===== src/rtl/muldiv_unit.sv =====
// -----------------------------------------------------------------------------
// muldiv_unit
//   Iterative unsigned multiply/divide unit feeding the register file write
//   port. One operand bit is retired per clock: shift-add multiply (LSB first)
//   or restoring divide (MSB first).
//
// Ports
//   CLK          in   clock, rising edge
//   RST          in   asynchronous active-high reset
//   start        in   request a new operation (sampled only while idle)
//   op[1:0]      in   00 MULLO, 01 MULHI, 10 DIVU, 11 REMU
//   a, b         in   operands (rs_val / rt_val)
//   dest         in   destination register index
//   busy         out  high whenever the FSM is not idle
//   done         out  one-cycle completion pulse, result valid while high
//   reg_write_en out  register file write enable, identical to done
//   result       out  registered result (reg_in)
//   result_rd    out  destination index latched at start (rd)
// -----------------------------------------------------------------------------
`ifndef RegWidth
`define RegWidth 16
`endif
`ifndef NumRegsWidth
`define NumRegsWidth 4
`endif

module muldiv_unit #(
  parameter int WIDTH = `RegWidth,
  parameter int IDX_W = `NumRegsWidth
) (
  input  logic             CLK,
  input  logic             RST,
  input  logic             start,
  input  logic [1:0]       op,
  input  logic [WIDTH-1:0] a,
  input  logic [WIDTH-1:0] b,
  input  logic [IDX_W-1:0] dest,
  output logic             busy,
  output logic             done,
  output logic             reg_write_en,
  output logic [WIDTH-1:0] result,
  output logic [IDX_W-1:0] result_rd
);

  localparam int CNT_W = (WIDTH > 1) ? $clog2(WIDTH) : 1;
  localparam logic [CNT_W-1:0] LAST_CNT = CNT_W'(WIDTH - 1);

  typedef enum logic [1:0] {
    IDLE = 2'd0,
    RUN  = 2'd1,
    DONE = 2'd2
  } state_t;

  state_t             r_state;
  state_t             w_next_state;

  logic [1:0]         r_op;
  logic [WIDTH-1:0]   r_a;
  logic [WIDTH-1:0]   r_b;
  logic [IDX_W-1:0]   r_dest;
  logic               r_dz;
  logic [CNT_W-1:0]   r_cnt;
  logic [2*WIDTH-1:0] r_prod;
  logic [WIDTH-1:0]   r_rem;
  logic [WIDTH-1:0]   r_quo;
  logic [WIDTH-1:0]   r_result;
  logic [IDX_W-1:0]   r_result_rd;

  logic               w_accept;
  logic               w_last;
  logic [WIDTH:0]     w_msum;
  logic [2*WIDTH-1:0] w_prod_next;
  logic [WIDTH:0]     w_shift;
  logic [WIDTH:0]     w_diff;
  logic               w_keep;
  logic [WIDTH-1:0]   w_rem_next;
  logic [WIDTH-1:0]   w_quo_next;
  logic [WIDTH-1:0]   w_result_final;

  assign w_accept = (r_state == IDLE) && start;
  // A divide by zero finishes on its first RUN edge without iterating, so its
  // strobe lands one cycle after the start edge.
  assign w_last   = r_dz || (r_cnt == LAST_CNT);

  // Shift-add multiply: multiplier sits in the low half and is consumed LSB
  // first while the partial product grows down from the top half.
  assign w_msum      = {1'b0, r_prod[2*WIDTH-1:WIDTH]} + (r_prod[0] ? {1'b0, r_a} : '0);
  assign w_prod_next = {w_msum, r_prod[WIDTH-1:1]};

  // Restoring divide: dividend shifts out of r_quo MSB first into the partial
  // remainder while quotient bits shift in at the bottom.
  assign w_shift    = {r_rem, r_quo[WIDTH-1]};
  assign w_diff     = w_shift - {1'b0, r_b};
  assign w_keep     = ~w_diff[WIDTH];
  assign w_rem_next = w_keep ? w_diff[WIDTH-1:0] : w_shift[WIDTH-1:0];
  assign w_quo_next = {r_quo[WIDTH-2:0], w_keep};

  always_comb begin
    w_result_final = '0;
    if (r_dz) begin
      w_result_final = r_op[0] ? r_a : '1;
    end else begin
      case (r_op)
        2'b00:   w_result_final = w_prod_next[WIDTH-1:0];
        2'b01:   w_result_final = w_prod_next[2*WIDTH-1:WIDTH];
        2'b10:   w_result_final = w_quo_next;
        default: w_result_final = w_rem_next;
      endcase
    end
  end

  always_ff @(posedge CLK or posedge RST) begin
    if (RST) begin
      r_state <= IDLE;
    end else begin
      r_state <= w_next_state;
    end
  end

  always_comb begin
    w_next_state = r_state;
    case (r_state)
      IDLE:    if (start) w_next_state = RUN;
      RUN:     if (w_last) w_next_state = DONE;
      DONE:    w_next_state = IDLE;
      default: w_next_state = IDLE;
    endcase
  end

  always_ff @(posedge CLK or posedge RST) begin
    if (RST) begin
      r_op        <= '0;
      r_a         <= '0;
      r_b         <= '0;
      r_dest      <= '0;
      r_dz        <= 1'b0;
      r_cnt       <= '0;
      r_prod      <= '0;
      r_rem       <= '0;
      r_quo       <= '0;
      r_result    <= '0;
      r_result_rd <= '0;
    end else if (w_accept) begin
      r_op   <= op;
      r_a    <= a;
      r_b    <= b;
      r_dest <= dest;
      r_dz   <= op[1] && (b == '0);
      r_cnt  <= '0;
      r_prod <= {{WIDTH{1'b0}}, b};
      r_rem  <= '0;
      r_quo  <= a;
    end else if (r_state == RUN) begin
      r_cnt  <= r_cnt + CNT_W'(1);
      r_prod <= w_prod_next;
      r_rem  <= w_rem_next;
      r_quo  <= w_quo_next;
      if (w_last) begin
        r_result    <= w_result_final;
        r_result_rd <= r_dest;
      end
    end
  end

  assign busy         = (r_state != IDLE);
  assign done         = (r_state == DONE);
  assign reg_write_en = (r_state == DONE);
  assign result       = r_result;
  assign result_rd    = r_result_rd;

endmodule


===== config.mk =====
export PLATFORM = ihp-sg13g2
export DESIGN_NAME = muldiv_unit
export DESIGN_NICKNAME = d
export VERILOG_FILES = /design/src/rtl/muldiv_unit.sv
export SDC_FILE = /design/constraint.sdc
export NUM_CORES = 1
export LEC_CHECK = 0
export BUFFER_PORTS_ARGS = -buffer_cell sg13g2_buf_2
export CAP_MARGIN = 30
export CORE_MARGIN = 25
export CORE_UTILIZATION = 45
export CTS_BUF_LIST = sg13g2_buf_16
export DETAILED_ROUTE_END_ITERATION = 8
export GPL_ROUTABILITY_DRIVEN = 1
export GPL_TIMING_DRIVEN = 0
export PLACE_DENSITY = 0.61
export RECOVER_POWER = 50
export SETUP_SLACK_MARGIN = 0.4
export SYNTH_ARGS = -nofsm -noshare
export SYNTH_HDL_FRONTEND = slang
export SYNTH_SLANG_ARGS = --single-unit

===== constraint.sdc =====
create_clock -name CLK -period 3.8 [get_ports CLK]
set_input_delay 0.76 -clock CLK [delete_from_list [all_inputs] [get_ports CLK]]
set_output_delay 0.76 -clock CLK [all_outputs]
set_load 0.01 [all_outputs]

==> results of run 1 <==
[synthesized netlist by cell type]
cell type,number,area [sq um]
and2_1,20,181
mux2_1,46,835
nor3_1,23,209
or2_2,1,10.9
a21oi_1,45,408
or2_1,8,72.6
a22oi_1,25,271
nand3_1,68,617
buf_4,6,87.1
nand2_1,135,980
nor4_2,1,21.8
a21o_1,13,165
xor2_1,15,218
buf_2,12,109
nand2b_1,19,172
or4_1,3,43.5
inv_1,31,169
a221oi_1,17,247
mux4_1,1,38.1
o21ai_1,107,971
nand3b_1,4,50.8
mux2_2,3,59.9
and3_1,7,88.9
nor2b_1,23,209
and4_1,5,72.6
dfrbpq_1,129,6320
buf_1,69,501
or3_1,5,63.5
nand4_1,11,120
nor4_1,9,98.0
xnor2_1,38,552
nor2_1,65,472
[cell type report]
type	count	share of cell area
Multi-Input combinational cell	717	0.409
Clock inverter	1	0.000307
Sequential cell	129	0.357
Timing Repair Buffer	135	0.0594
Buffer	87	0.0388
Clock buffer	49	0.126
Inverter	31	0.00953
[placed cells by master, fill, tap and decap left out, drive strengths merged, types with 32 or more instances in the layout]
cell type and instances:
buf 271, xnor2 38, inv 32, a21oi 45, dfrbpq 129, nand2 135
nand3 68, nor2 65, o21ai 107, mux2 49
[worst reg2reg max path: stages, from the launching register on]
cell and delay [ps]:
dfrbpq_1 160, buf_1 150, nor2b_1 120, nor3_1 200, and4_1 200, nand4_1 150
a21oi_1 100, nand3b_1 100, buf_2 110, buf_1 190, buf_2 150, buf_1 170
nor2_1 90, xnor2_1 180, mux2_1 160, a221oi_1 150
[registers in the layout, summed over array words and instances (netlist names)]
| name | cells |
|---|---|
| r_dz | 1 |
| r_prod | 32 |
| r_a | 16 |
| r_rem | 16 |
| result_rd | 4 |
| r_cnt | 4 |
| result | 16 |
| r_quo | 16 |
| r_op | 2 |
| r_b | 16 |
| r_dest | 4 |
| r_state | 2 |
[through the flow]
step | instance area, sq um | worst slack (ps) | cells
finish | 17700 | 1290 | 1149
floorplan | 14400 | 626 | 964
global route | 17700 | 1060 | 1149
CTS | 17800 | 1270 | 1149
detailed placement | 15500 | 1290 | 1099
global placement | 15000 | -446 | 1027
[cells by family (layout without fill, tap and decap cells)]
family	after synthesis	count (layout)
xor gates and xnor gates	53	53
DFF	129	129
and+or+nand+nor	407	407
muxes	50	50
buffers and inverters	118	303
AOI/OAI and AO/OA	207	207
[power by group]
group | switching (mW) | internal [mW] | total [mW]
clock network | 0.636 | 1.86 | 2.50
registers | 0.311 | 2.79 | 3.10
logic | 2.15 | 1.46 | 3.61
[layer usage]
layer   up-vias  part of all wire
Metal2     3678              0.48
Metal3      254              0.47
Metal5        -            0.0029
Metal4       13             0.054
Metal1     3797                 -
[final timing paths]
path                                       start                      to  slack [ps]  depth (start not counted)
min                        result[8]$_DFFE_PP0P_   result[8]$_DFFE_PP0P_         280                          2
max                          r_b[10]$_DFFE_PP0P_   result[1]$_DFFE_PP0P_        1290                         15
max in group asynchronous                    RST    r_rem[0]$_DFFE_PP0P_        2070                          5
max reg2reg                  r_b[10]$_DFFE_PP0P_   result[1]$_DFFE_PP0P_        1290                         15
min in group asynchronous                    RST  r_prod[24]$_DFFE_PP0P_        1010                          3
min reg2reg                result[8]$_DFFE_PP0P_   result[8]$_DFFE_PP0P_         280                          2
==> flow_summary_export.csv, run 1 <==
group,metric,value,unit
run_status,status,"finished with violations",
run_status,violations,"max-fanout violations",
grt,grt.total_usage,0.102,
logic_synthesis,ys_ff_latch,129,
grt,use_metal3,0.169,
setup_path,crit_top_cell,"buf_1",
cts,h-tree-depth,5,
sta,hold_viol,0,
grt,grt_overflow,0,
sta,relSlewSlack,0.861,
logic_synthesis,yosys.area_share.simple,0.241,
cells_and_area,syn_to_final_growth,22.7,%
cts,postCtsHoldBufs,0,
sta,clock.fmax,398,MHz
hold_path,hold_class,"reg -> reg",
grt,grt_max_degree,17,
cts,max-clock-path-buffers,3,
detailed_routing,wl_metal2,19200,microns
logic_synthesis,yosys_warnings,1,
cells_and_area,seq_area,6320,sq um
cells_and_area,final_nets,1191,
cells_and_area,antenna-diode-count,0,
detailed_routing,metal3_wirelength,18600,microns
die,nWellTaps,0,
power_and_ir_drop,power.density,521,nW/um^2
die,num_rows,46,
grt,grt_pass1_wl,58700,microns
detailed_routing,wl_metal4,2170,microns
logic_synthesis,synth_comb_area_leader,"simple AND/OR/NAND/NOR gates",
logic_synthesis,yosysUniqueCellTypes,32,
cts,cts_tree,"built",
job,cap_violations,0,
cts,clkSinkCount,129,
sta,fin_hold_ws,282,ps
power_and_ir_drop,peakVddDrop,0.0152,V
die,die_y,229,microns
setup_path,critPathBufInv,5,
logic_synthesis,synth_xor_xnor_area_share,0.0533,
detailed_routing,dr_total_vias,7742,
sta,setup_tns,0,ps
detailed_routing,via_per_inst,6.74,
setup_path,critPathTopFamily,"simple AND/OR/NAND/NOR gates",
grt,use_metal2,0.242,
setup_path,end_kind,"flip-flop",
logic_synthesis,synthMuxAreaShare,0.0646,
grt,metal4_usage,0.00563,
sta,min_period,2510,ps
cts,cts_buffers,49,
setup_path,cp-start-kind,"flip-flop",
logic_synthesis,ys_seq_area_frac,0.438,
detailed_routing,drt_iter0_markers,477,
placement,dp_hpwl,31900,microns
cells_and_area,n_fill_cell,1719,
setup_path,cp_max_fo,8,
sta,skew,9.01,ps
sta,tightest_slew,348,ps
cells_and_area,multi_input_area,7250,sq um
sta,rsz0062_at_grt,"no",
logic_synthesis,postSynthCellCount,964,
setup_path,critPathRequiredTime,3940,ps
die,die_area,52500,sq um
detailed_routing,drc,0,
die,boundaryPins,64,
cts,cts_resized,0,
setup_path,crit_chain,"buf_1 > nor2b_1 > nor3_1 > and4_1 > nand4_1 > a21oi_1 > nand3b_1 > buf_2 > buf_1 > buf_2 > buf_1 > nor2_1 > xnor2_1 > mux2_1 > a221oi_1",
setup_path,critPathMaxStageDelay,200,ps
cells_and_area,drive_above_1_share,0.0931,
setup_path,critPathArrivalTime,2650,ps
sta,finalSetupViolCount,0,
logic_synthesis,synth_nets,1005,
sta,drv_fanout,1,
grt,antenna_found_initial,0,
placement,port_buffers,63,
cts,insertion_delay,290,ps
cts,clk_pin_slew,20,ps
power_and_ir_drop,p_leak,956,nW
power_and_ir_drop,finalPower,9.22,mW
cts,clockRootBuffer,"buf_16",
logic_synthesis,syn_area_per_cell,15.0,sq um
die,core,31000,sq um
detailed_routing,wl_per_cell,34.9,microns
cts,cts_setup_buffers,0,
detailed_routing,postRouteAntennaNets,0,
sta,report.final.slew_viol_count,0,
cells_and_area,final_core_util,0.570,
die,die_w,229,microns
setup_path,crit_type,"reg -> reg",
logic_synthesis,synth_compound_area_frac,0.143,
sta,period_share,0.661,
detailed_routing,drt_wl_total,40100,microns
grt,grt_pass1_vias,7724,
die,initial_core_util,0.465,
logic_synthesis,syn_area,14400,sq um
grt,grt_busiest_layer,"Metal2",
placement,gp_congestion,0.519,
detailed_routing,first_pass_iters,4,
setup_path,critPathSlowestCell,"nor3_1",
No activity file was read; power rests on OpenSTA's default activity.
==> run 2, diff against run 1 <==
- ABC_AREA: not set -> 1
- PLACE_DENSITY: 0.61 -> 0.64
- clock period: 3.8 -> 2.13 ns (I/O delays scaled with it)
==> run 2 against run 1 <==
The run ends with max-fanout violations, negative setup slack unresolved. Sequential share of layout area decreased by 0.32 points. Final area increased by 1.0%. Non-clock buffer count increased by 93. Clock skew decreased by 5.4 ps. Routed wire length decreased by 8.0%. Worst hold slack improved by 2.5 ps. Synthesized area decreased by 9.8%. Register-to-register slack got worse by 1900 ps. Critical endpoint is now r_rem[2]$_DFFE_PP0P_.
==> flow_summary_export.csv, run 2 <==
group,metric,value,unit
detailed_routing,drt_wl_total,36900,microns
sta,tightest_slew,333,ps
logic_synthesis,ys_seq_area_frac,0.485,
cells_and_area,finalInstanceArea,17900,sq um
hold_path,whs_endpoint,"result[2]$_DFFE_PP0P_",
cells_and_area,finalNonFillerCells,1242,
detailed_routing,postRouteAntennaNets,0,
logic_synthesis,synth_nets,956,
cells_and_area,final_common_cell,"buf_1",
die,die_w,220,microns
setup_path,critPathMaxStageDelay,170,ps
placement,port_buffers,63,
sta,rsz0062_at_grt,"yes",
logic_synthesis,syn_area_per_cell,14.2,sq um
cts,clkSinkCount,129,
sta,min_period,2730,ps
die,core,28200,sq um
grt,grt.total_usage,0.100,
die,boundaryPins,64,
sta,drv_fanout,1,
cts,cts_tree,"built",
cells_and_area,final_cell_mix,"223 x buf_1, 191 x nand2_1, 125 x dfrbpq_1",
cts,postCtsHoldBufs,0,
sta,fin_hold_ws,284,ps
logic_synthesis,syn_area,13000,sq um
hold_path,hold_class,"reg -> reg",
setup_path,reg2regPathDepth,34,
cells_and_area,top_register,"r_prod",
sta,relSlewSlack,0.867,
logic_synthesis,postSynthCellCount,915,
grt,grt_pass1_wl,54100,microns
job,cap_violations,0,
setup_path,critPathSlowestCell,"dfrbpq_1",
cells_and_area,drive_above_1_share,0.207,
sta,hold_viol,0,
grt,grt_overflow,0,
cts,h-tree-depth,5,
logic_synthesis,synth_area_leaders,"dfrbpq_1 49%, nand2_1 14%, o21ai_1 7.0%",
detailed_routing,dr.max_layer_used,"Metal5",
setup_path,crit_top_cell,"buf_1",
detailed_routing,metal3_wirelength,16200,microns
setup_path,reg2reg_slack,-600,ps
grt,grt_max_degree,17,
sta,skew,3.59,ps
detailed_routing,drc,0,
run_status,violations,"max-fanout violations, negative setup slack",
setup_path,critPathArrivalTime,2870,ps
cts,max-clock-path-buffers,3,
cts,clockRootBuffer,"buf_16",
logic_synthesis,synth_common_cells,"247 x nand2_1, 129 x dfrbpq_1, 101 x o21ai_1, 98 x inv_1, 58 x nand3_1",
die,die_area,48400,sq um
die,die_y,220,microns
sta,finalSetupViolCount,33,
cells_and_area,syn_to_final_growth,37.4,%
setup_path,critPathRequiredTime,2270,ps
die,initial_core_util,0.462,
detailed_routing,wl_per_cell,29.7,microns
die,num_rows,44,
die,nWellTaps,0,
logic_synthesis,synthFlopType,"dfrbpq_1",
placement,gp_congestion,0.498,
cts,insertion_delay,290,ps
cts,cts_buffers,49,
logic_synthesis,yosys_warnings,1,
run_status,status,"finished with violations",
cts,clk_pin_slew,20,ps
placement,place_area,14100,sq um
sta,clock.fmax,366,MHz
setup_path,cp_max_fo,3,
setup_path,cp-start-kind,"flip-flop",
sta,period_share,1.28,
detailed_routing,first_pass_iters,5,
placement,dp_cells,1035,
setup_path,crit_type,"reg -> reg",
cells_and_area,largest_reg_flops,32,
logic_synthesis,yosysTopAreaCell,"dfrbpq_1",
grt,grt_pass1_vias,7528,
logic_synthesis,yosysMostFrequentCell,"nand2_1",
detailed_routing,via_per_inst,6.13,
detailed_routing,wl_metal2,18500,microns
sta,fin_ws,-600,ps
setup_path,worstReg2RegStart,"r_b[1]$_DFFE_PP0P_",
placement,dp_hpwl,26200,microns
cells_and_area,antenna-diode-count,0,
hold_path,min_from,"result[2]$_DFFE_PP0P_",
cells_and_area,final_nets,1283,
logic_synthesis,synth_top_area_share,0.485,
logic_synthesis,yosysUniqueCellTypes,29,
grt,antenna_found_initial,0,
hold_path,holdPathStages,2,
setup_path,rr_endpoint,"r_rem[2]$_DFFE_PP0P_",
sta,report.final.slew_viol_count,0,
detailed_routing,wl_metal4,2110,microns
logic_synthesis,ys_ff_latch,129,
setup_path,end_kind,"flip-flop",
detailed_routing,dr_total_vias,7616,
detailed_routing,drt_iter0_markers,494,
## run 2: cell types whose count changed after synthesis, sizes merged, moves of 13 or more
cell | previous run | this run
xnor2 | 38 | 25
nand2 | 135 | 289
nor3 | 23 | 9
nor2 | 65 | 29
inv | 31 | 100
buf | 87 | 39
and2 | 20 | 2
mux2 | 49 | 4
## run 2: layout make-up
class	instances	area (sq um)
fill	1423	10300
sequential	129	6330
clock buffer	49	2220
clock inverter	2	10.9
inverter	100	553
multi-input combinational	647	6060
timing repair buffer	276	2380
buffer	39	336
## run 2: metrics by stage
step	utilization	setup TNS, ps	worst slack [ps]
floorplan	-	0	140
global placement	0.484	-8080	-393
detailed placement	0.499	-14910	-648
CTS	0.623	-6330	-279
global route	0.635	-17410	-751
finish	0.635	-11640	-600
## run 2: cells by family (layout without fill, tap and decap cells)
kind of cell / Yosys count / count (layout) / synth area share
xor+xnor: 36 / 36 / 0.0401
compound gates: 186 / 186 / 0.138
flops: 129 / 129 / 0.485
mux: 4 / 4 / 0.00558
buf+inv: 139 / 466 / 0.0675
simple gates: 421 / 421 / 0.263
## run 2: worst max path at each step
stage / start / end / cells past startpoint
2_1_floorplan: r_b[0]$_DFFE_PP0P_ / result[1]$_DFFE_PP0P_ / 28
6_report: r_b[1]$_DFFE_PP0P_ / r_rem[2]$_DFFE_PP0P_ / 34
4_1_cts: r_b[0]$_DFFE_PP0P_ / result[10]$_DFFE_PP0P_ / 33
3_3_place_gp: r_b[0]$_DFFE_PP0P_ / result[12]$_DFFE_PP0P_ / 28
3_5_place_dp: r_quo[15]$_DFFE_PP0P_ / result[1]$_DFFE_PP0P_ / 28
5_1_grt: r_b[1]$_DFFE_PP0P_ / result[2]$_DFFE_PP0P_ / 35
## run 2: metal layers
metal,vias up,track usage
Metal2,3565,0.249
Metal4,2,0.00355
Metal1,3748,-
Metal5,-,0
Metal3,301,0.159
## run 2: critical path, delay by kind of cell, from the launching register on
family | cells | cell delay, ps
compound gates | 3 | 230
xor+xnor | 1 | 120
buf+inv | 27 | 1910
flops | 1 | 170
simple gates | 3 | 160
## run 2: what timing repair did
action                                  4_1_cts  5_1_grt
setup buffers                               134       22
resized for setup                            56       57
endpoints found under the setup margin       41       54
hold endpoints to repair                      0        0
pin swaps                                    28       31
Power of run 2 is left out: the tool's default activity adds up to more than one toggle a clock period on the data nets, which glitch-free logic cannot reach.
==> run 3, diff against run 2 <==
- PLACE_DENSITY: 0.64 -> 0.61
- clock period: 2.13 -> 3.5 ns (I/O delays scaled with it)
==> run 3 against run 2 <==
Global-route usage down 0.77 points. Sequential share of layout area up 3.7 points. Die area unchanged. Utilization is 6.0 points lower. Worst hold slack improved by 0.66 ps. Final cell count shrank 13%. Critical endpoint is now result[2]$_DFFE_PP0P_. Register-to-register slack better by 1300 ps. Clock skew grew 2.2 ps. The flow finishes with violations (max-fanout violations). First-iteration DRC count is 25% lower. Final area decreased by 9.5%.
==> flow_summary_export.csv, run 3 (synthesis results as in run 2) <==
group,metric,value,unit
setup_path,cp-start-kind,"flip-flop",
cts,cts_setup_buffers,0,
cts,clk_pin_slew,20,ps
setup_path,cp_max_fo,8,
sta,min_period,2790,ps
cells_and_area,drive_above_1_share,0.131,
cells_and_area,final_cell_mix,"247 x nand2_1, 129 x dfrbpq_1, 113 x buf_1",
detailed_routing,postRouteAntennaNets,0,
power_and_ir_drop,finalPower,9.09,mW
setup_path,end_kind,"flip-flop",
grt,grt_max_degree,17,
detailed_routing,drt_wl_total,33100,microns
grt,grt_overflow,0,
setup_path,critPathTopFamily,"simple AND/OR/NAND/NOR gates",
cells_and_area,antenna-diode-count,0,
cells_and_area,largest_reg_flops,32,
setup_path,crit_type,"reg -> reg",
die,initial_core_util,0.462,
detailed_routing,drc,0,
cts,cts_tree,"built",
die,die_y,220,microns
cts,h-tree-depth,5,
detailed_routing,wl_per_cell,30.5,microns
cells_and_area,final_nets,1126,
detailed_routing,metal3_wirelength,15600,microns
setup_path,critPathArrivalTime,2960,ps
die,core,28200,sq um
placement,gp_congestion,0.500,
cts,postCtsHoldBufs,0,
cells_and_area,final_common_cell,"nand2_1",
job,cap_violations,0,
placement,dp_hpwl,26200,microns
power_and_ir_drop,power.density,562,nW/um^2
die,die_area,48400,sq um
sta,rsz0062_at_grt,"no",
setup_path,critPathBufInv,3,
cells_and_area,top_register,"r_prod",
sta,tightest_slew,342,ps
cells_and_area,finalNonFillerCells,1084,
sta,drv_fanout,1,
grt,grt.total_usage,0.0927,
placement,port_buffers,63,
sta,skew,5.75,ps
die,boundaryPins,64,
die,die_w,220,microns
sta,clock.fmax,358,MHz
cts,cts_resized,0,
cts,clockRootBuffer,"buf_16",
detailed_routing,wl_metal4,1330,microns
sta,report.final.slew_viol_count,0,
run_status,violations,"max-fanout violations",
power_and_ir_drop,p_leak,864,nW
run_status,status,"finished with violations",
hold_path,hold_class,"reg -> reg",
detailed_routing,via_per_inst,6.25,
detailed_routing,dr.max_layer_used,"Metal5",
detailed_routing,wl_metal2,16100,microns
setup_path,reg2reg_slack,710,ps
cts,max-clock-path-buffers,3,
grt,grt_pass1_vias,7027,
cells_and_area,syn_to_final_growth,24.3,%
sta,finalSetupViolCount,0,
cts,insertion_delay,290,ps
setup_path,critPathRequiredTime,3670,ps
detailed_routing,dr_total_vias,6775,
cts,clkSinkCount,129,
detailed_routing,drt_iter0_markers,370,
setup_path,crit_top_cell,"nand2_2",
grt,antenna_found_initial,0,
setup_path,critPathMaxStageDelay,220,ps
cts,cts_buffers,49,
setup_path,critPathSlowestCell,"o21ai_1",
sta,setup_tns,0,ps
placement,dp_cells,1034,
sta,relSlewSlack,0.863,
grt,grt_pass1_wl,49500,microns
die,num_rows,44,
die,nWellTaps,0,
sta,period_share,0.797,
power_and_ir_drop,peakVddDrop,0.0297,V
sta,hold_viol,0,
detailed_routing,first_pass_iters,5,
[run 3: worst register-to-register path, delay by kind of cell (launching register included)]
kind,cells,stage delay (ps)
buf+inv,3,360
simple gates,24,1740
compound gates,2,390
flops,1,200
[run 3: final timing paths]
kind | from | to | cells after the start
min in group asynchronous | RST | result[4]$_DFFE_PP0P_ | 4
max | r_b[0]$_DFFE_PP0P_ | result[2]$_DFFE_PP0P_ | 29
max in group asynchronous | RST | r_a[15]$_DFFE_PP0P_ | 7
min reg2reg | result[3]$_DFFE_PP0P_ | result[3]$_DFFE_PP0P_ | 2
max reg2reg | r_b[0]$_DFFE_PP0P_ | result[2]$_DFFE_PP0P_ | 29
min | result[3]$_DFFE_PP0P_ | result[3]$_DFFE_PP0P_ | 2
[run 3: where the power goes]
group / switching, mW / total [mW] / internal [mW]
Clock: 0.673 / 2.70 / 2.02
Sequential: 0.314 / 3.32 / 3.00
Combinational: 1.97 / 3.07 / 1.10
Total: 2.96 / 9.09 / 6.13
[run 3: final cells by class]
class                      count  area, sq um
inverter                     100          552
sequential                   129         6320
timing repair buffer         119          936
buffer                        39          327
clock buffer                  49         2220
multi-input combinational    647         5820
fill                        1565        12000
clock inverter                 1         5.44
[run 3: stage by stage]
step | area, sq um | hold slack [ps] | utilization | worst slack, ps
floorplan | 13000 | 267 | - | 1460
global placement | 13600 | 280 | 0.482 | 854
detailed placement | 14000 | 282 | 0.497 | 745
CTS | 16200 | 286 | 0.576 | 734
global route | 16200 | 297 | 0.574 | 476
finish | 16200 | 285 | 0.574 | 710
[run 3: per-layer routing]
layer | vias to the layer above | global-route usage
Metal3 | 185 | 0.158
Metal1 | 3425 | -
Metal5 | - | 0
Metal2 | 3155 | 0.217
Metal4 | 10 | 0.00218
